<file path="config.mk">
export PLATFORM = ihp-sg13g2
export DESIGN_NAME = wb_ssram_wbuf
export DESIGN_NICKNAME = d
export VERILOG_FILES = /design/src/rtl/wb_ssram_wbuf_pkg.sv /design/src/rtl/wb_wbuf_fifo.sv /design/src/rtl/wb_ssram_wbuf.sv
export SDC_FILE = /design/constraint.sdc
export NUM_CORES = 1
export LEC_CHECK = 0
export BUFFER_PORTS_ARGS = -buffer_cell sg13g2_buf_4
export CAP_MARGIN = 20
export CORE_MARGIN = 22
export CORE_UTILIZATION = 45
export CTS_CLUSTER_DIAMETER = 80
export DETAILED_ROUTE_END_ITERATION = 8
export MAX_ROUTING_LAYER = Metal4
export PLACE_DENSITY = 0.66
export SLEW_MARGIN = 20
export SYNTH_ARGS = -nofsm -noshare
export SYNTH_HDL_FRONTEND = slang
export SYNTH_HIERARCHICAL = 1
export SYNTH_SLANG_ARGS = --single-unit
</file>
<file path="constraint.sdc">
create_clock -name clk -period 1.9 [get_ports clk]
set_input_delay 0.285 -clock clk [delete_from_list [all_inputs] [get_ports clk]]
set_output_delay 0.285 -clock clk [all_outputs]
set_load 0.02 [all_outputs]
</file>
<file path="src/rtl/wb_ssram_wbuf_pkg.sv">
// Shared types for the wb_ssram_wbuf posted-write buffer: drain FSM states,
// FIFO entry layout and default depth.
package wb_ssram_wbuf_pkg;

    typedef enum logic [1:0] {
        ST_IDLE = 2'd0,
        ST_WR   = 2'd1,
        ST_RD   = 2'd2,
        ST_GAP  = 2'd3
    } wbuf_state_t;

    // adr sits in the top bits so the FIFO can slice it out of raw storage
    typedef struct packed {
        logic [31:0] adr;
        logic [3:0]  sel;
        logic [31:0] dat;
    } wbuf_entry_t;

    localparam int ENTRY_W   = $bits(wbuf_entry_t);
    localparam int DEPTH_DEF = 4;

endpackage

</file>
<file path="src/rtl/wb_wbuf_fifo.sv">
// Synchronous write FIFO for wb_ssram_wbuf. Exposes per-entry valid bits and
// word addresses so the top can detect read-after-write hazards.
module wb_wbuf_fifo
    import wb_ssram_wbuf_pkg::*;
#(
    parameter int DEPTH = DEPTH_DEF,
    parameter int AW    = $clog2(DEPTH)
) (
    input  logic                   clk,
    input  logic                   rst,
    input  logic                   push,
    input  logic                   pop,
    input  wbuf_entry_t            din,
    output wbuf_entry_t            head,
    output logic                   full,
    output logic                   empty,
    output logic [AW:0]            level,
    output logic [DEPTH-1:0]       vld,
    output logic [DEPTH-1:0][29:0] vadr
);

    logic [ENTRY_W-1:0] mem [DEPTH];
    logic [AW-1:0]      wptr, rptr;

    always_ff @(posedge clk or negedge rst) begin
        if (!rst) begin
            wptr  <= '0;
            rptr  <= '0;
            level <= '0;
            vld   <= '0;
        end else begin
            // Clear before set: on a full push+pop both pointers hit the same slot
            if (pop) begin
                rptr      <= rptr + AW'(1);
                vld[rptr] <= 1'b0;
            end
            if (push) begin
                wptr      <= wptr + AW'(1);
                vld[wptr] <= 1'b1;
            end
            level <= level + {{AW{1'b0}}, push} - {{AW{1'b0}}, pop};
        end
    end

    always_ff @(posedge clk) begin
        if (push) mem[wptr] <= din;
    end

    assign head  = wbuf_entry_t'(mem[rptr]);
    assign full  = (level == (AW+1)'(DEPTH));
    assign empty = (level == '0);

    for (genvar i = 0; i < DEPTH; i++) begin : g_vadr
        assign vadr[i] = mem[i][ENTRY_W-1 -: 30];
    end

endmodule

</file>
<file path="src/rtl/wb_ssram_wbuf.sv">
// Posted-write buffer between a Wishbone classic master and wb_ssram_if.
// Optional WB_WBUF_RD_BYPASS_EN lets reads overtake queued non-matching writes.
module wb_ssram_wbuf
    import wb_ssram_wbuf_pkg::*;
#(
    parameter int DEPTH = DEPTH_DEF,
    parameter int AW    = 2
) (
    input  logic          clk,
    input  logic          rst,
    input  logic [31:0]   s_adr,
    input  logic [31:0]   s_din,
    output logic [31:0]   s_dout,
    input  logic          s_we,
    input  logic [3:0]    s_sel,
    input  logic          s_stb,
    input  logic          s_cyc,
    output logic          s_ack,
    output logic          s_err,
    output logic          s_rty,
    output logic [31:0]   m_adr,
    output logic [31:0]   m_dout,
    input  logic [31:0]   m_din,
    output logic          m_we,
    output logic [3:0]    m_sel,
    output logic          m_stb,
    output logic          m_cyc,
    input  logic          m_ack,
    input  logic          m_err,
    input  logic          m_rty,
    output logic [AW:0]   wbuf_level,
    output logic          wbuf_empty,
    output logic          wbuf_err
);

    wbuf_state_t            state, state_nx;
    wbuf_entry_t            head, push_ent;
    logic                   full, empty, push, pop, hit, rd_req, rd_go, rd_live, rd_done;
    logic [DEPTH-1:0]       vld, match;
    logic [DEPTH-1:0][29:0] vadr;
    logic [31:0]            rd_adr;
    logic [3:0]             rd_sel;

    assign s_rty    = 1'b0;
    assign pop      = (state == ST_WR) & (m_ack | m_err);
    assign push     = s_cyc & s_stb & s_we & !s_ack & (!full | pop);
    assign push_ent = '{adr: s_adr, sel: s_sel, dat: s_din};

    wb_wbuf_fifo #(.DEPTH(DEPTH), .AW(AW)) u_fifo (
        .clk   (clk),
        .rst   (rst),
        .push  (push),
        .pop   (pop),
        .din   (push_ent),
        .head  (head),
        .full  (full),
        .empty (empty),
        .level (wbuf_level),
        .vld   (vld),
        .vadr  (vadr)
    );

    for (genvar i = 0; i < DEPTH; i++) begin : g_match
        assign match[i] = vld[i] & (vadr[i] == s_adr[31:2]);
    end
    assign hit    = |match;
    assign rd_req = s_cyc & s_stb & !s_we & !s_ack & !s_err;

`ifdef WB_WBUF_RD_BYPASS_EN
    assign rd_go = rd_req & !hit;
`else
    assign rd_go = rd_req & empty & !hit;
`endif

    always_ff @(posedge clk or negedge rst) begin
        if (!rst) state <= ST_IDLE;
        else      state <= state_nx;
    end

    always_comb begin
        state_nx = state;
        case (state)
            ST_IDLE: begin
`ifdef WB_WBUF_RD_BYPASS_EN
                // A hazard-free read jumps ahead of the queue
                if (rd_go)       state_nx = ST_RD;
                else if (!empty) state_nx = ST_WR;
`else
                if (!empty)      state_nx = ST_WR;
                else if (rd_go)  state_nx = ST_RD;
`endif
            end
            ST_WR, ST_RD: if (m_ack | m_err | m_rty) state_nx = ST_GAP;
            default:      state_nx = ST_IDLE;
        endcase
    end

    always_comb begin
        m_cyc  = 1'b0;
        m_stb  = 1'b0;
        m_we   = 1'b0;
        m_adr  = '0;
        m_sel  = '0;
        m_dout = '0;
        case (state)
            ST_WR: begin
                m_cyc  = 1'b1;
                m_stb  = 1'b1;
                m_we   = 1'b1;
                m_adr  = head.adr;
                m_sel  = head.sel;
                m_dout = head.dat;
            end
            ST_RD: begin
                m_cyc = 1'b1;
                m_stb = 1'b1;
                m_adr = rd_adr;
                m_sel = rd_sel;
            end
            default: ;
        endcase
    end

    assign wbuf_empty = empty & (state == ST_IDLE);
    // Master may abandon the cycle while the downstream read is in flight
    assign rd_done    = (state == ST_RD) & rd_live & s_cyc;

    always_ff @(posedge clk or negedge rst) begin
        if (!rst) begin
            s_ack    <= 1'b0;
            s_err    <= 1'b0;
            s_dout   <= '0;
            rd_adr   <= '0;
            rd_sel   <= '0;
            rd_live  <= 1'b0;
            wbuf_err <= 1'b0;
        end else begin
            s_ack <= push | (rd_done & m_ack);
            s_err <= rd_done & !m_ack & m_err;
            if (rd_done & m_ack) s_dout <= m_din;
            if (state == ST_IDLE && state_nx == ST_RD) begin
                rd_adr  <= s_adr;
                rd_sel  <= s_sel;
                rd_live <= 1'b1;
            end else if (state == ST_RD && !s_cyc) begin
                rd_live <= 1'b0;
            end
            if (pop & !m_ack) wbuf_err <= 1'b1;
        end
    end

endmodule

</file>
Yosys cells after proc, flatten, opt, wreduce, memory -nomap -nowiden
Memory sizes are Yosys's and may differ from the RTL's.
Cells that the tools add are included.
Cells by class
  multiplexer cells: 19
  $add $sub $neg: 4
  order comparisons: 4
  reductions and logical operators: 16
  bitwise operators: 28
  equal/unequal tests: 8
Operators by type and width (number)
  30-bit equality test: 4
  32-bit one-hot mux with 2 select lines: 1
  32-bit two-way mux: 1
  1-bit bitwise AND: 21
  1-bit two-way mux: 8
  4-bit two-way mux: 2
  4-bit one-hot mux with 2 select lines: 1
  1-bit logical NOT: 7
  2-bit by 3-bit less-than comparator with 1-bit output (second input constant): 2
  2-bit two-way mux: 3
  2-bit by 1-bit adder with 2-bit output (second input constant): 2
  4-bit bitwise AND: 1
  1-bit demux with 2-bit select: 2
  2-bit equality test (second input constant): 2
  2-bit by 1-bit greater-or-equal comparator with 1-bit output (second input constant): 2
  1-bit logical AND: 4
  4-bit NOT: 1
  1-bit bitwise OR: 4
  4-bit bitwise OR: 1
  2-bit one-hot mux with 2 select lines: 1
  4-bit OR reduction: 1
  3-bit by 1-bit adder with 3-bit output: 1
  3-bit equality test (second input constant): 1
  3-bit logical NOT: 1
  5 further kinds: 5
Word-level totals
  word-level logic and storage cells: 92
  flip-flop bits (word level): 85
  memory bits (writable): 272
  memories kept: 1
  input bits: 108
Memories
  u_fifo.mem: depth 4, width 68, read ports 5, clocked after memory_dff 0, wr ports 1, RTL line wb_wbuf_fifo.sv:22  | logic [ENTRY_W-1:0] mem [DEPTH];

Depth between registers and ports, before layout
Gate-level depths: netlist of run 1.
  depth after elaboration: 12
  gate-level depth with buffers: 12
  gate-level depth less buffers: 7

Modules after synthesis
Netlist of run 1, hierarchy kept.
Modules (own cells, without submodules)
  wb_wbuf_fifo: times used 1, cells an instance 830, area each 23489.2 um^2, sequential area each 13863.8 um^2
  wb_ssram_wbuf: times used 1, cells an instance 490, area each 9230.3 um^2, sequential area each 3625.2 um^2

Least setup slack after synthesis of run 1
No wires, ideal clock.
  path type: register -> register
  start point: register state[0]
  end point: memory u_fifo/mem[0][38] (netlist bit)
  path slack: 374 ps
  cell stages (with the launch flop): 13
  required time: 1778 ps
  arrival time: 1404 ps
  period minus slack after synthesis: 1526 ps
  path through: dfrbpq_1 nor2b_1 buf_1 nor2b_1 nor2b_1 nor2_1 buf_8 nor2b_2 nor2b_2 buf_8 buf_16 buf_16 mux2_1
Between the ends
  longest elaborated chain between the ends: 6
Ends and longest elaborated chain
  from (decl): RTL line wb_ssram_wbuf.sv:36  | wbuf_state_t state, state_nx;
  from (signal assigned): RTL line wb_ssram_wbuf.sv:77  | else state <= state_nx;
  2-bit by 1-bit equality test with 1-bit output: RTL line wb_ssram_wbuf.sv:45  | assign pop = (state == ST_WR) & (m_ack | m_err);
  1-bit bitwise AND: RTL line wb_ssram_wbuf.sv:45
  net pop: RTL line wb_ssram_wbuf.sv:38  | logic full, empty, push, pop, hit, rd_req, rd_go, rd_live, rd_done;
  1-bit bitwise OR: RTL line wb_ssram_wbuf.sv:46  | assign push = s_cyc & s_stb & s_we & !s_ack & (!full | pop);
  1-bit bitwise AND: RTL line wb_ssram_wbuf.sv:46
  net push: RTL line wb_ssram_wbuf.sv:38
  1-bit two-way mux: RTL line wb_wbuf_fifo.sv:46  | if (push) mem[wptr] <= din;
  1-bit two-way mux (implied by the code): RTL line wb_wbuf_fifo.sv:46
  to (decl): RTL line wb_wbuf_fifo.sv:22
The timed path passes the listed nets, and every way through them passes these cells.

==> run_summary.xml, run 1 <==
<?xml version="1.0" encoding="UTF-8"?>
<metrics>
  <group name="sta">
    <metric name="slew_at_the_pin_with_the_worst_max_slew_slack" unit="ps">299</metric>
    <metric name="final-hold-violation-count" unit="">0</metric>
    <metric name="timing.setup.tns" unit="ps">0</metric>
    <metric name="slew_headroom" unit="">0.881</metric>
    <metric name="clock_skew" unit="ps">12.2</metric>
    <metric name="unrepaired_setup_endpoints_after_global_routing" unit="">no</metric>
    <metric name="report.final.setup_viol" unit="">0</metric>
    <metric name="min_period" unit="ps">1730</metric>
    <metric name="drv_fanout" unit="">0</metric>
    <metric name="layout_worst_path_cycle_share" unit="">0.908</metric>
    <metric name="finalMaxSlewViolations" unit="">0</metric>
    <metric name="fmaxAchievable" unit="GHz">0.579</metric>
  </group>
  <group name="finish">
    <metric name="insertedDiodeCount" unit="">0</metric>
    <metric name="proportion_of_layout_cells_with_a_drive_suffix_above_1" unit="">0.194</metric>
    <metric name="fin_area" unit="mm2">0.0390</metric>
    <metric name="area.growth.synth_to_final" unit="%">19.3</metric>
    <metric name="n_fill_cell" unit="">3739</metric>
    <metric name="num-nets-final" unit="">1917</metric>
  </group>
  <group name="logic_synthesis">
    <metric name="post-synth-top-area-fraction" unit="">0.535</metric>
    <metric name="ys_dominant_reg_cell" unit="">dfrbpq_1</metric>
    <metric name="yosys.cell_count.top_type" unit="">dfrbpq_1</metric>
    <metric name="postSynthRegisterBits" unit="">357</metric>
    <metric name="synth.top_cells.by_count" unit="">357 x dfrbpq_1, 332 x mux2_1, 145 x buf_1</metric>
    <metric name="synth_area_leaders" unit="">dfrbpq_1 53%, mux2_1 18%, mux4_1 7.9%, xnor2_1 4.0%, buf_8 3.4%</metric>
    <metric name="netlist.top_cell.by_area" unit="">dfrbpq_1</metric>
    <metric name="synthesis.yosys.warnings" unit="">4</metric>
    <metric name="syn_inst" unit="">1320</metric>
    <metric name="mappedNetlistArea" unit="mm2">0.0327</metric>
    <metric name="syn_avg_cell_area" unit="um2">24.8</metric>
    <metric name="synth.distinct_cells" unit="">32</metric>
    <metric name="yosysSeqAreaShare" unit="">0.535</metric>
  </group>
  <group name="clock_network">
    <metric name="num_clock_sinks" unit="">357</metric>
    <metric name="clk_pin_slew" unit="ps">30</metric>
    <metric name="cts_htree_levels" unit="">3</metric>
    <metric name="post_cts.repair.setup_buffers" unit="">0</metric>
    <metric name="cts_buffers" unit="">54</metric>
    <metric name="worst_skew_pair.late_latency" unit="ps">340</metric>
    <metric name="clockRootBuffer" unit="">buf_8</metric>
    <metric name="max_root_sink_buffers" unit="">3</metric>
    <metric name="cts_tree" unit="">built</metric>
  </group>
  <group name="global_routing">
    <metric name="pin_count_of_the_biggest_net_entering_global_routing" unit="">9</metric>
    <metric name="grt_first_pass_wirelength" unit="um">92600</metric>
    <metric name="grt_antenna_before_repair" unit="">0</metric>
    <metric name="grt.overflow.total" unit="">0</metric>
    <metric name="global_route.usage.total" unit="">0.114</metric>
    <metric name="grt_pass1_vias" unit="">12140</metric>
  </group>
  <group name="run">
    <metric name="drv.max_cap_violation_count" unit="">0</metric>
  </group>
  <group name="route">
    <metric name="first_iter_violations" unit="">410</metric>
    <metric name="metal4WireLength" unit="um">681</metric>
    <metric name="detailed_route_vias_per_instance" unit="">5.82</metric>
    <metric name="drt-wirelength-per-cell" unit="um">34.2</metric>
    <metric name="drcViolationCount" unit="">0</metric>
    <metric name="wl" unit="um">62000</metric>
    <metric name="antenna_left" unit="">0</metric>
    <metric name="detail_route.first_pass.iterations" unit="">4</metric>
    <metric name="vias" unit="">10546</metric>
    <metric name="routedLengthmetal2" unit="um">33200</metric>
    <metric name="metal3_length" unit="um">28200</metric>
  </group>
  <group name="placed_design">
    <metric name="globalplace.congestion" unit="">0.643</metric>
    <metric name="postPlaceCellArea" unit="mm2">0.0366</metric>
    <metric name="place.detailed.hpwl" unit="um">49000</metric>
    <metric name="io_buffer_count" unit="">217</metric>
  </group>
  <group name="critical_path">
    <metric name="critPathKind" unit="">reg2out</metric>
    <metric name="cp-end-kind" unit="">output port</metric>
    <metric name="worstPathMaxFanout" unit="">8</metric>
    <metric name="cp-start-kind" unit="">flop</metric>
    <metric name="critPathRequiredTime" unit="ps">1620</metric>
    <metric name="critPathArrivalTime" unit="ps">1440</metric>
  </group>
  <group name="floorplan">
    <metric name="n_tap_cell" unit="">0</metric>
    <metric name="die_h" unit="um">314</metric>
    <metric name="rows" unit="">71</metric>
    <metric name="die_x" unit="um">314</metric>
    <metric name="floorplan.io_pins" unit="">219</metric>
    <metric name="core" unit="mm2">0.0723</metric>
    <metric name="die-area" unit="mm2">0.0984</metric>
    <metric name="initial_core_util" unit="">0.453</metric>
  </group>
  <group name="pwr">
    <metric name="peakVddDrop" unit="mV">10.9</metric>
    <metric name="power_per_cell_area" unit="mW/mm2">826</metric>
    <metric name="power_leakage" unit="nW">2380</metric>
  </group>
  <group name="run_status">
    <metric name="outcome" unit="">finished clean</metric>
  </group>
  <group name="hold_path">
    <metric name="path_class_of_the_lowest_slack_min_delay_path" unit="">in2reg</metric>
  </group>
</metrics>
[registers in the layout, indices dropped and copies added, names as in the netlist]
register	count
state	2
rd_adr	32
u_fifo/wptr	2
s_err	1
u_fifo/level	3
u_fifo/vld	4
u_fifo/mem	272
rd_sel	4
wbuf_err	1
s_ack	1
u_fifo/rptr	2
s_dout	32
rd_live	1
[what timing repair did]
item                       in CTS  in global routing
gates resized for setup         2                  9
setup endpoints to repair      40                 41
gates cloned                    0                  0
hold buffers                    0                  0
hold endpoints to repair        0                  0
[final cells by class]
class | instances | area [um2] | share of cell area
Clock inverter | 2 | 12.7 | 0.000325
Inverter | 40 | 218 | 0.00558
Clock buffer | 57 | 2390 | 0.0612
Sequential cell | 357 | 17500 | 0.448
Multi-Input combinational cell | 697 | 12200 | 0.314
Tie cell | 273 | 1980 | 0.0507
Timing Repair Buffer | 386 | 4710 | 0.121
[metrics by stage]
stage | setup WS, ps | std cells | util | total power [mW] | hold slack [ps]
after detailed placement | 65.5 | 1753 | 0.507 | 26.3 | 291
after floorplan | 374 | 1591 | - | 23.0 | 273
after global placement | 23.2 | 1753 | 0.507 | 26.1 | 279
final | 174 | 1812 | 0.540 | 32.3 | 137
after global routing | 2.34 | 1812 | 0.540 | 33.7 | 94.9
after CTS | 4.64 | 1812 | 0.540 | 32.5 | 101
[cells by family (layout without fill, tap and decap cells)]
group	Yosys count	count (layout)	synth area share
xor+xnor	127	127	0.0563
compound gates	46	46	0.0149
flops	357	357	0.535
mux	408	408	0.268
buf+inv	264	485	0.0908
simple gates	116	116	0.0348
other cells	2	273	0.000444
[routing by layer]
metal,up-vias,share of wire,global-route usage
Metal3,72,0.45,0.135
Metal4,0,0.011,0
Metal5,-,0,-
Metal1,5609,-,-
Metal2,4865,0.53,0.200
[worst paths after layout]
check                                      startpoint                           to  slack [ps]  depth (start not counted)
max reg2reg                        state[0]$_DFF_PN0_  u_fifo/mem[1][66]$_DFFE_PP_         240                          9
max in group asynchronous                         rst       rd_adr[27]$_DFFE_PN0P_        1170                          3
min reg2reg                      wbuf_err$_DFFE_PN0P_         wbuf_err$_DFFE_PN0P_         300                          1
max                        u_fifo/rptr[1]$_DFFE_PN0P_                   m_dout[21]         170                          5
min                                             s_cyc              s_err$_DFF_PN0_         140                          2
min in group asynchronous                         rst       s_dout[26]$_DFFE_PN0P_         320                          2
[critical path: stages (launching register included)]
cell	delay [ps]
dfrbpq_2	220
buf_4	160
buf_2	240
mux4_1	310
and2_1	90
buf_4	80
[cells in the final DEF (no fill, tap or decap), types with 41 or more instances in the layout]
master / n
buf_1: 106
buf_4: 228
xnor2_1: 91
mux2_1: 332
buf_16: 48
buf_2: 41
tiehi: 272
dfrbpq_1: 355
inv_1: 41
mux4_1: 68
[report_power, final]
| part | internal, mW | total, mW | switching [mW] |
|---|---|---|---|
| logic | 5.62 | 9.49 | 3.86 |
| registers | 15.0 | 16.6 | 1.52 |
| clock network | 4.00 | 6.22 | 2.21 |
| total | 24.7 | 32.3 | 7.59 |
Note: power is estimated with default switching activity, not from simulation.
==> run 2: changes to the inputs <==
- clock period: 1.9 -> 1.7 ns (I/O delays scaled with it)
==> run_summary.xml, run 2 (same netlist as run 1, synthesis figures left out) <==
<?xml version="1.0" encoding="UTF-8"?>
<metrics>
  <group name="global_routing">
    <metric name="grt_first_pass_wirelength" unit="um">92900</metric>
    <metric name="grt.overflow.total" unit="">0</metric>
    <metric name="grt_antenna_before_repair" unit="">0</metric>
    <metric name="pin_count_of_the_biggest_net_entering_global_routing" unit="">9</metric>
    <metric name="global_route.usage.total" unit="">0.115</metric>
    <metric name="grt_pass1_vias" unit="">11901</metric>
  </group>
  <group name="finish">
    <metric name="insertedDiodeCount" unit="">0</metric>
    <metric name="proportion_of_layout_cells_with_a_drive_suffix_above_1" unit="">0.219</metric>
    <metric name="largest_register" unit="">u_fifo/mem</metric>
    <metric name="area.growth.synth_to_final" unit="%">21.7</metric>
    <metric name="num-nets-final" unit="">1940</metric>
    <metric name="commonest_non_fill_non_tap_cells_in_the_layout" unit="">353 x dfrbpq_1, 332 x mux2_1, 272 x tiehi</metric>
    <metric name="fin_util" unit="">0.551</metric>
    <metric name="layout_commonest_cell" unit="">dfrbpq_1</metric>
    <metric name="layout_top_registers" unit="">u_fifo/mem: 272 flops, rd_adr: 32 flops, s_dout: 32 flops</metric>
    <metric name="number_of_flip_flops_in_the_largest_register" unit="">272</metric>
    <metric name="n_fill_cell" unit="">3643</metric>
  </group>
  <group name="clock_network">
    <metric name="cts_hold_repair.buffers" unit="">0</metric>
    <metric name="max_root_sink_buffers" unit="">3</metric>
    <metric name="clk_pin_slew" unit="ps">30</metric>
    <metric name="worst_skew_pair.late_latency" unit="ps">340</metric>
    <metric name="cts_htree_levels" unit="">3</metric>
    <metric name="cts_tree" unit="">built</metric>
    <metric name="clockRootBuffer" unit="">buf_8</metric>
    <metric name="num_clock_sinks" unit="">357</metric>
    <metric name="cts_buffers" unit="">55</metric>
  </group>
  <group name="floorplan">
    <metric name="initial_core_util" unit="">0.453</metric>
    <metric name="core" unit="mm2">0.0723</metric>
    <metric name="floorplan.io_pins" unit="">219</metric>
    <metric name="die_x" unit="um">314</metric>
    <metric name="rows" unit="">71</metric>
    <metric name="n_tap_cell" unit="">0</metric>
    <metric name="die_h" unit="um">314</metric>
    <metric name="die-area" unit="mm2">0.0984</metric>
  </group>
  <group name="route">
    <metric name="wl" unit="um">62900</metric>
    <metric name="first_iter_violations" unit="">336</metric>
    <metric name="vias" unit="">10599</metric>
    <metric name="detailed_route_vias_per_instance" unit="">5.77</metric>
    <metric name="drt-wirelength-per-cell" unit="um">34.2</metric>
    <metric name="antenna_left" unit="">0</metric>
    <metric name="detail_route.first_pass.iterations" unit="">4</metric>
    <metric name="drcViolationCount" unit="">0</metric>
  </group>
  <group name="sta">
    <metric name="layout_worst_path_cycle_share" unit="">0.943</metric>
    <metric name="finalMaxSlewViolations" unit="">0</metric>
    <metric name="slew_headroom" unit="">0.882</metric>
    <metric name="unrepaired_setup_endpoints_after_global_routing" unit="">yes</metric>
    <metric name="clock_skew" unit="ps">13.5</metric>
    <metric name="slew_at_the_pin_with_the_worst_max_slew_slack" unit="ps">295</metric>
    <metric name="min_period" unit="ps">1600</metric>
    <metric name="final-hold-violation-count" unit="">0</metric>
    <metric name="timing.hold.ws" unit="ps">93.6</metric>
    <metric name="fmaxAchievable" unit="GHz">0.624</metric>
    <metric name="drv_fanout" unit="">0</metric>
    <metric name="report.final.setup_viol" unit="">0</metric>
    <metric name="timing.setup.tns" unit="ps">0</metric>
    <metric name="final_critical_path_setup_slack" unit="ps">97.7</metric>
  </group>
  <group name="critical_path">
    <metric name="setup.reg_to_reg.worst_slack" unit="ps">110</metric>
    <metric name="cpMaxStageDelayCell" unit="">mux4_1</metric>
    <metric name="critPathMaxStageDelay" unit="ps">260</metric>
    <metric name="count_of_cells_along_the_worst_register_to_register_path" unit="">9</metric>
    <metric name="cp-start-kind" unit="">flop</metric>
    <metric name="critPathKind" unit="">reg2out</metric>
    <metric name="r2r_start" unit="">state[0]$_DFF_PN0_</metric>
    <metric name="worstPathMaxFanout" unit="">6</metric>
    <metric name="worstReg2RegEnd" unit="">u_fifo/mem[0][0]$_DFFE_PP_</metric>
    <metric name="critPathArrivalTime" unit="ps">1350</metric>
    <metric name="worstPathCellList" unit="">buf_1 -&gt; buf_2 -&gt; mux4_1 -&gt; a22oi_1 -&gt; inv_1 -&gt; buf_4</metric>
    <metric name="critPathRequiredTime" unit="ps">1440</metric>
    <metric name="cp-end-kind" unit="">output port</metric>
  </group>
  <group name="hold_path">
    <metric name="path_class_of_the_lowest_slack_min_delay_path" unit="">in2reg</metric>
    <metric name="hold_path_startpoint" unit="">s_cyc</metric>
    <metric name="timing.hold.worst_path_depth" unit="">2</metric>
    <metric name="min_delay_worst_endpoint" unit="">s_err$_DFF_PN0_</metric>
  </group>
  <group name="run">
    <metric name="drv.max_cap_violation_count" unit="">0</metric>
  </group>
  <group name="placed_design">
    <metric name="globalplace.congestion" unit="">0.645</metric>
    <metric name="post-place-ws" unit="ps">-55.0</metric>
    <metric name="place.detailed.hpwl" unit="um">49500</metric>
    <metric name="io_buffer_count" unit="">217</metric>
  </group>
  <group name="pwr">
    <metric name="power_leakage" unit="nW">2360</metric>
    <metric name="power_per_cell_area" unit="mW/mm2">921</metric>
    <metric name="peakVddDrop" unit="mV">17.1</metric>
  </group>
  <group name="run_status">
    <metric name="outcome" unit="">finished clean</metric>
  </group>
</metrics>
-- run 2: cell count changes in the layout (fill, tap and decap cells not counted), moves of 2 or more --
cell	previous run	this run
nor2_1	7	5
buf_1	106	88
nor2_2	0	2
dfrbpq_1	355	353
nor2b_1	9	6
buf_8	20	43
dfrbpq_2	2	4
nor2b_2	2	5
buf_4	228	244
buf_16	48	50
-- run 2: how the worst max path moves through the flow --
stage,cells after the start,start,end
global route,7,u_fifo/rptr[1]$_DFFE_PN0P_,m_adr[26]
finish,6,u_fifo/rptr[0]$_DFFE_PN0P_,m_adr[2]
global placement,10,s_adr[28],rd_sel[1]$_DFFE_PN0P_
CTS,6,state[1]$_DFF_PN0_,m_adr[26]
floorplan,12,state[0]$_DFF_PN0_,u_fifo/mem[0][38]$_DFFE_PP_
detailed placement,10,s_adr[28],rd_adr[1]$_DFFE_PN0P_
-- run 2: timing repair --
item,CTS,global route
endpoints found under the setup margin,134,209
pin swaps,0,6
setup buffers,0,14
gates resized for setup,23,40
hold endpoints to repair,0,0
-- run 2: cell type report --
cell class / instances / area [um2] / area share
multi-input combinational: 697 / 12300 / 0.308
tie: 273 / 1980 / 0.0497
clock buffer: 58 / 2410 / 0.0606
clock inverter: 4 / 29.0 / 0.000729
timing repair buffer: 408 / 5420 / 0.136
sequential: 357 / 17500 / 0.439
inverter: 40 / 220 / 0.00551
-- run 2: layer usage --
metal   wire [um]  global-route usage  vias up  share of wire
Metal1          -                   -     5656              -
Metal2      35000               0.205     4877           0.56
Metal4        311                   0        0         0.0049
Metal3      27500               0.133       66           0.44
Metal5          0                   -        -              0
-- run 2: where the power goes --
| part | switching [mW] | internal [mW] |
|---|---|---|
| clock | 2.46 | 4.52 |
| combinational | 4.47 | 6.70 |
| sequential | 1.71 | 16.8 |
| total | 8.64 | 28.0 |
-- run 2: metrics by stage --
step                instances  power [mW]  cell area, um2
floorplan                1591        25.7           34700
global placement         1762        29.3           37000
detailed placement       1762        29.5           37000
CTS                      1824        36.6           39500
global route             1837        38.2           39800
finish                   1837        36.7           39800
-- run 2: critical path: cells and delay by family, from the launching register on --
kind	cells	cell delay [ps]
flops	1	230
buf+inv	4	400
compound gates	1	120
mux	1	260
==> run 3: changes to the inputs <==
- ABC_AREA: not set -> 1
- PLACE_DENSITY: 0.66 -> not set
==> run_summary.xml, run 3 <==
<?xml version="1.0" encoding="UTF-8"?>
<metrics>
  <group name="run_status">
    <metric name="outcome" unit="">finished clean</metric>
  </group>
  <group name="finish">
    <metric name="layout_top_registers" unit="">u_fifo/mem: 272 flops, rd_adr: 32 flops, s_dout: 32 flops</metric>
    <metric name="commonest_non_fill_non_tap_cells_in_the_layout" unit="">613 x nand2_1, 355 x dfrbpq_1, 323 x o21ai_1</metric>
    <metric name="largest_register" unit="">u_fifo/mem</metric>
    <metric name="number_of_flip_flops_in_the_largest_register" unit="">272</metric>
    <metric name="multi_input_area" unit="mm2">0.0130</metric>
    <metric name="ff_latch_area" unit="mm2">0.0175</metric>
    <metric name="layout_commonest_cell" unit="">nand2_1</metric>
    <metric name="area.growth.synth_to_final" unit="%">20.0</metric>
    <metric name="proportion_of_layout_cells_with_a_drive_suffix_above_1" unit="">0.162</metric>
    <metric name="insertedDiodeCount" unit="">0</metric>
    <metric name="num-nets-final" unit="">2986</metric>
    <metric name="n_fill_cell" unit="">4341</metric>
    <metric name="fin_area" unit="mm2">0.0424</metric>
  </group>
  <group name="clock_network">
    <metric name="worst_skew_pair.late_latency" unit="ps">280</metric>
    <metric name="max_root_sink_buffers" unit="">3</metric>
    <metric name="cts_hold_repair.buffers" unit="">0</metric>
    <metric name="clockRootBuffer" unit="">buf_16</metric>
    <metric name="cts_tree" unit="">built</metric>
    <metric name="cts_buffers" unit="">55</metric>
    <metric name="clk_pin_slew" unit="ps">30</metric>
    <metric name="num_clock_sinks" unit="">357</metric>
    <metric name="cts_htree_levels" unit="">3</metric>
  </group>
  <group name="global_routing">
    <metric name="grt_first_pass_wirelength" unit="um">122000</metric>
    <metric name="globalRoutemetal2Util" unit="">0.250</metric>
    <metric name="pin_count_of_the_biggest_net_entering_global_routing" unit="">9</metric>
    <metric name="grt_antenna_before_repair" unit="">0</metric>
    <metric name="grt_util_metal4" unit="">0.00318</metric>
    <metric name="global_route.peak_usage_layer" unit="">Metal2</metric>
    <metric name="grt_pass1_vias" unit="">16749</metric>
    <metric name="global_route.usage.total" unit="">0.137</metric>
    <metric name="grt.overflow.total" unit="">0</metric>
    <metric name="grt_use_metal3" unit="">0.153</metric>
  </group>
  <group name="pwr">
    <metric name="peakVddDrop" unit="mV">22.6</metric>
    <metric name="p_clk_frac" unit="">0.209</metric>
    <metric name="power_leakage" unit="nW">2440</metric>
    <metric name="power.internal" unit="mW">26.0</metric>
    <metric name="switching_power" unit="mW">9.99</metric>
    <metric name="power_per_cell_area" unit="mW/mm2">847</metric>
    <metric name="combPwrFrac" unit="">0.284</metric>
    <metric name="seq_power_share" unit="">0.507</metric>
    <metric name="switching_share" unit="">0.278</metric>
  </group>
  <group name="logic_synthesis">
    <metric name="synthesis.yosys.warnings" unit="">4</metric>
    <metric name="yosys.cell_count.top_type" unit="">nand2_1</metric>
    <metric name="postSynthRegisterBits" unit="">357</metric>
    <metric name="syn_avg_cell_area" unit="um2">14.9</metric>
    <metric name="yosysSeqAreaShare" unit="">0.495</metric>
    <metric name="netlist.top_cell.by_area" unit="">dfrbpq_1</metric>
    <metric name="synth.distinct_cells" unit="">30</metric>
    <metric name="ys_dominant_reg_cell" unit="">dfrbpq_1</metric>
    <metric name="syn_inst" unit="">2365</metric>
    <metric name="post-synth-top-area-fraction" unit="">0.495</metric>
    <metric name="mappedNetlistArea" unit="mm2">0.0353</metric>
    <metric name="synth.top_cells.by_count" unit="">622 x nand2_1, 357 x dfrbpq_1, 323 x o21ai_1</metric>
    <metric name="synth_area_leaders" unit="">dfrbpq_1 49%, nand2_1 13%, o21ai_1 8.3%, buf_8 4.5%, a22oi_1 4.2%</metric>
  </group>
  <group name="route">
    <metric name="antenna_left" unit="">0</metric>
    <metric name="drcViolationCount" unit="">0</metric>
    <metric name="vias" unit="">16444</metric>
    <metric name="detail_route.first_pass.iterations" unit="">5</metric>
    <metric name="first_iter_violations" unit="">833</metric>
    <metric name="drt-wirelength-per-cell" unit="um">28.1</metric>
    <metric name="wl" unit="um">81100</metric>
    <metric name="detailed_route_vias_per_instance" unit="">5.70</metric>
  </group>
  <group name="sta">
    <metric name="unrepaired_setup_endpoints_after_global_routing" unit="">yes</metric>
    <metric name="fmaxAchievable" unit="GHz">0.628</metric>
    <metric name="slew_at_the_pin_with_the_worst_max_slew_slack" unit="ps">264</metric>
    <metric name="slew_headroom" unit="">0.895</metric>
    <metric name="drv_fanout" unit="">0</metric>
    <metric name="clock_skew" unit="ps">9.74</metric>
    <metric name="min_period" unit="ps">1590</metric>
    <metric name="finalMaxSlewViolations" unit="">0</metric>
    <metric name="report.final.setup_viol" unit="">0</metric>
    <metric name="layout_worst_path_cycle_share" unit="">0.937</metric>
    <metric name="final-hold-violation-count" unit="">0</metric>
    <metric name="timing.setup.tns" unit="ps">0</metric>
  </group>
  <group name="floorplan">
    <metric name="die-area" unit="mm2">0.105</metric>
    <metric name="n_tap_cell" unit="">0</metric>
    <metric name="rows" unit="">73</metric>
    <metric name="die_x" unit="um">324</metric>
    <metric name="core" unit="mm2">0.0772</metric>
    <metric name="die_h" unit="um">324</metric>
    <metric name="initial_core_util" unit="">0.458</metric>
    <metric name="floorplan.io_pins" unit="">219</metric>
  </group>
  <group name="critical_path">
    <metric name="worstReg2RegEnd" unit="">rd_adr[23]$_DFFE_PN0P_</metric>
    <metric name="r2r_start" unit="">u_fifo/level[2]$_DFF_PN0_</metric>
    <metric name="cp-end-kind" unit="">flop</metric>
    <metric name="setup.reg_to_reg.worst_slack" unit="ps">110</metric>
    <metric name="critPathArrivalTime" unit="ps">1750</metric>
    <metric name="critPathRequiredTime" unit="ps">1860</metric>
    <metric name="cp-start-kind" unit="">flop</metric>
    <metric name="worstPathMaxFanout" unit="">8</metric>
    <metric name="critPathKind" unit="">reg2reg</metric>
    <metric name="count_of_cells_along_the_worst_register_to_register_path" unit="">9</metric>
  </group>
  <group name="placed_design">
    <metric name="globalplace.congestion" unit="">0.667</metric>
    <metric name="postPlaceCellArea" unit="mm2">0.0393</metric>
    <metric name="io_buffer_count" unit="">217</metric>
    <metric name="place.detailed.hpwl" unit="um">65100</metric>
  </group>
  <group name="hold_path">
    <metric name="timing.hold.worst_path_depth" unit="">2</metric>
    <metric name="min_delay_worst_endpoint" unit="">s_err$_DFF_PN0_</metric>
    <metric name="hold_path_startpoint" unit="">m_err</metric>
    <metric name="path_class_of_the_lowest_slack_min_delay_path" unit="">in2reg</metric>
  </group>
  <group name="run">
    <metric name="drv.max_cap_violation_count" unit="">0</metric>
  </group>
</metrics>
[run 3: area by class of cell]
cell class                      instances  area share
Timing Repair Buffer                  458       0.138
Multi-Input combinational cell       1492       0.307
Clock buffer                           58      0.0620
Sequential cell                       357       0.412
Inverter                              241      0.0329
Tie cell                              273      0.0467
Clock inverter                          4    0.000599
[run 3: metal layers]
layer / routed length (um) / share of wire
Metal4: 3160 / 0.039
Metal2: 43400 / 0.54
Metal5: 0 / 0
Metal3: 34500 / 0.43
[run 3: repair_timing]
action | in CTS | in global routing
gates resized for setup | 26 | 55
setup endpoints to repair | 58 | 169
pin swaps | 0 | 6
setup buffers | 1 | 7
[run 3: cells by family after synthesis]
family          share of synthesized area
compound gates                      0.131
xor+xnor                           0.0205
buf+inv                             0.138
simple gates                        0.199
other cells                      0.000411
flops                               0.495
mux                                0.0164
[run 3: critical path, cell delays in order (launching register included)]
cell	delay, ps
dfrbpq_1	210
nor3_1	100
inv_1	60
nor3_2	130
nand3_1	260
nor2_2	140
buf_8	110
buf_1	230
nand3_1	170
nand2_1	60
[run 3: power groups by stage]
stage | Combinational, mW | Sequential, mW | Clock, mW
2_1_floorplan | 6.65 | 17.6 | 0
3_3_place_gp | 9.46 | 18.2 | 0
3_5_place_dp | 9.63 | 18.3 | 0
4_1_cts | 9.80 | 18.2 | 7.57
5_1_grt | 11.3 | 18.5 | 7.88
6_report | 10.2 | 18.2 | 7.52
[run 3: how the worst max path moves through the flow]
stage / start / end / slack (ps) / cells after the start
finish: u_fifo/level[2]$_DFF_PN0_ / rd_adr[23]$_DFFE_PN0P_ / 110 / 9
floorplan: u_fifo/level[1]$_DFF_PN0_ / rd_adr[13]$_DFFE_PN0P_ / 230 / 12
detailed placement: s_cyc / u_fifo/mem[3][2]$_DFFE_PP_ / 100 / 10
global route: u_fifo/rptr[1]$_DFFE_PN0P_ / m_adr[15] / -20 / 10
CTS: u_fifo/rptr[0]$_DFFE_PN0P_ / m_adr[15] / 6 / 9
global placement: s_adr[29] / rd_adr[29]$_DFFE_PN0P_ / 110 / 15
[run 3: through the flow]
step | cells | worst slack (ps) | power (mW) | utilization | hold WS [ps]
4_1_cts | 2876 | 5.59 | 35.6 | 0.544 | 98.5
6_report | 2883 | 108 | 36.0 | 0.549 | 151
3_3_place_gp | 2813 | 110 | 27.7 | 0.509 | 276
3_5_place_dp | 2813 | 97.7 | 27.9 | 0.509 | 279
5_1_grt | 2883 | -24.0 | 37.7 | 0.549 | 105
2_1_floorplan | 2636 | 234 | 24.2 | - | 265
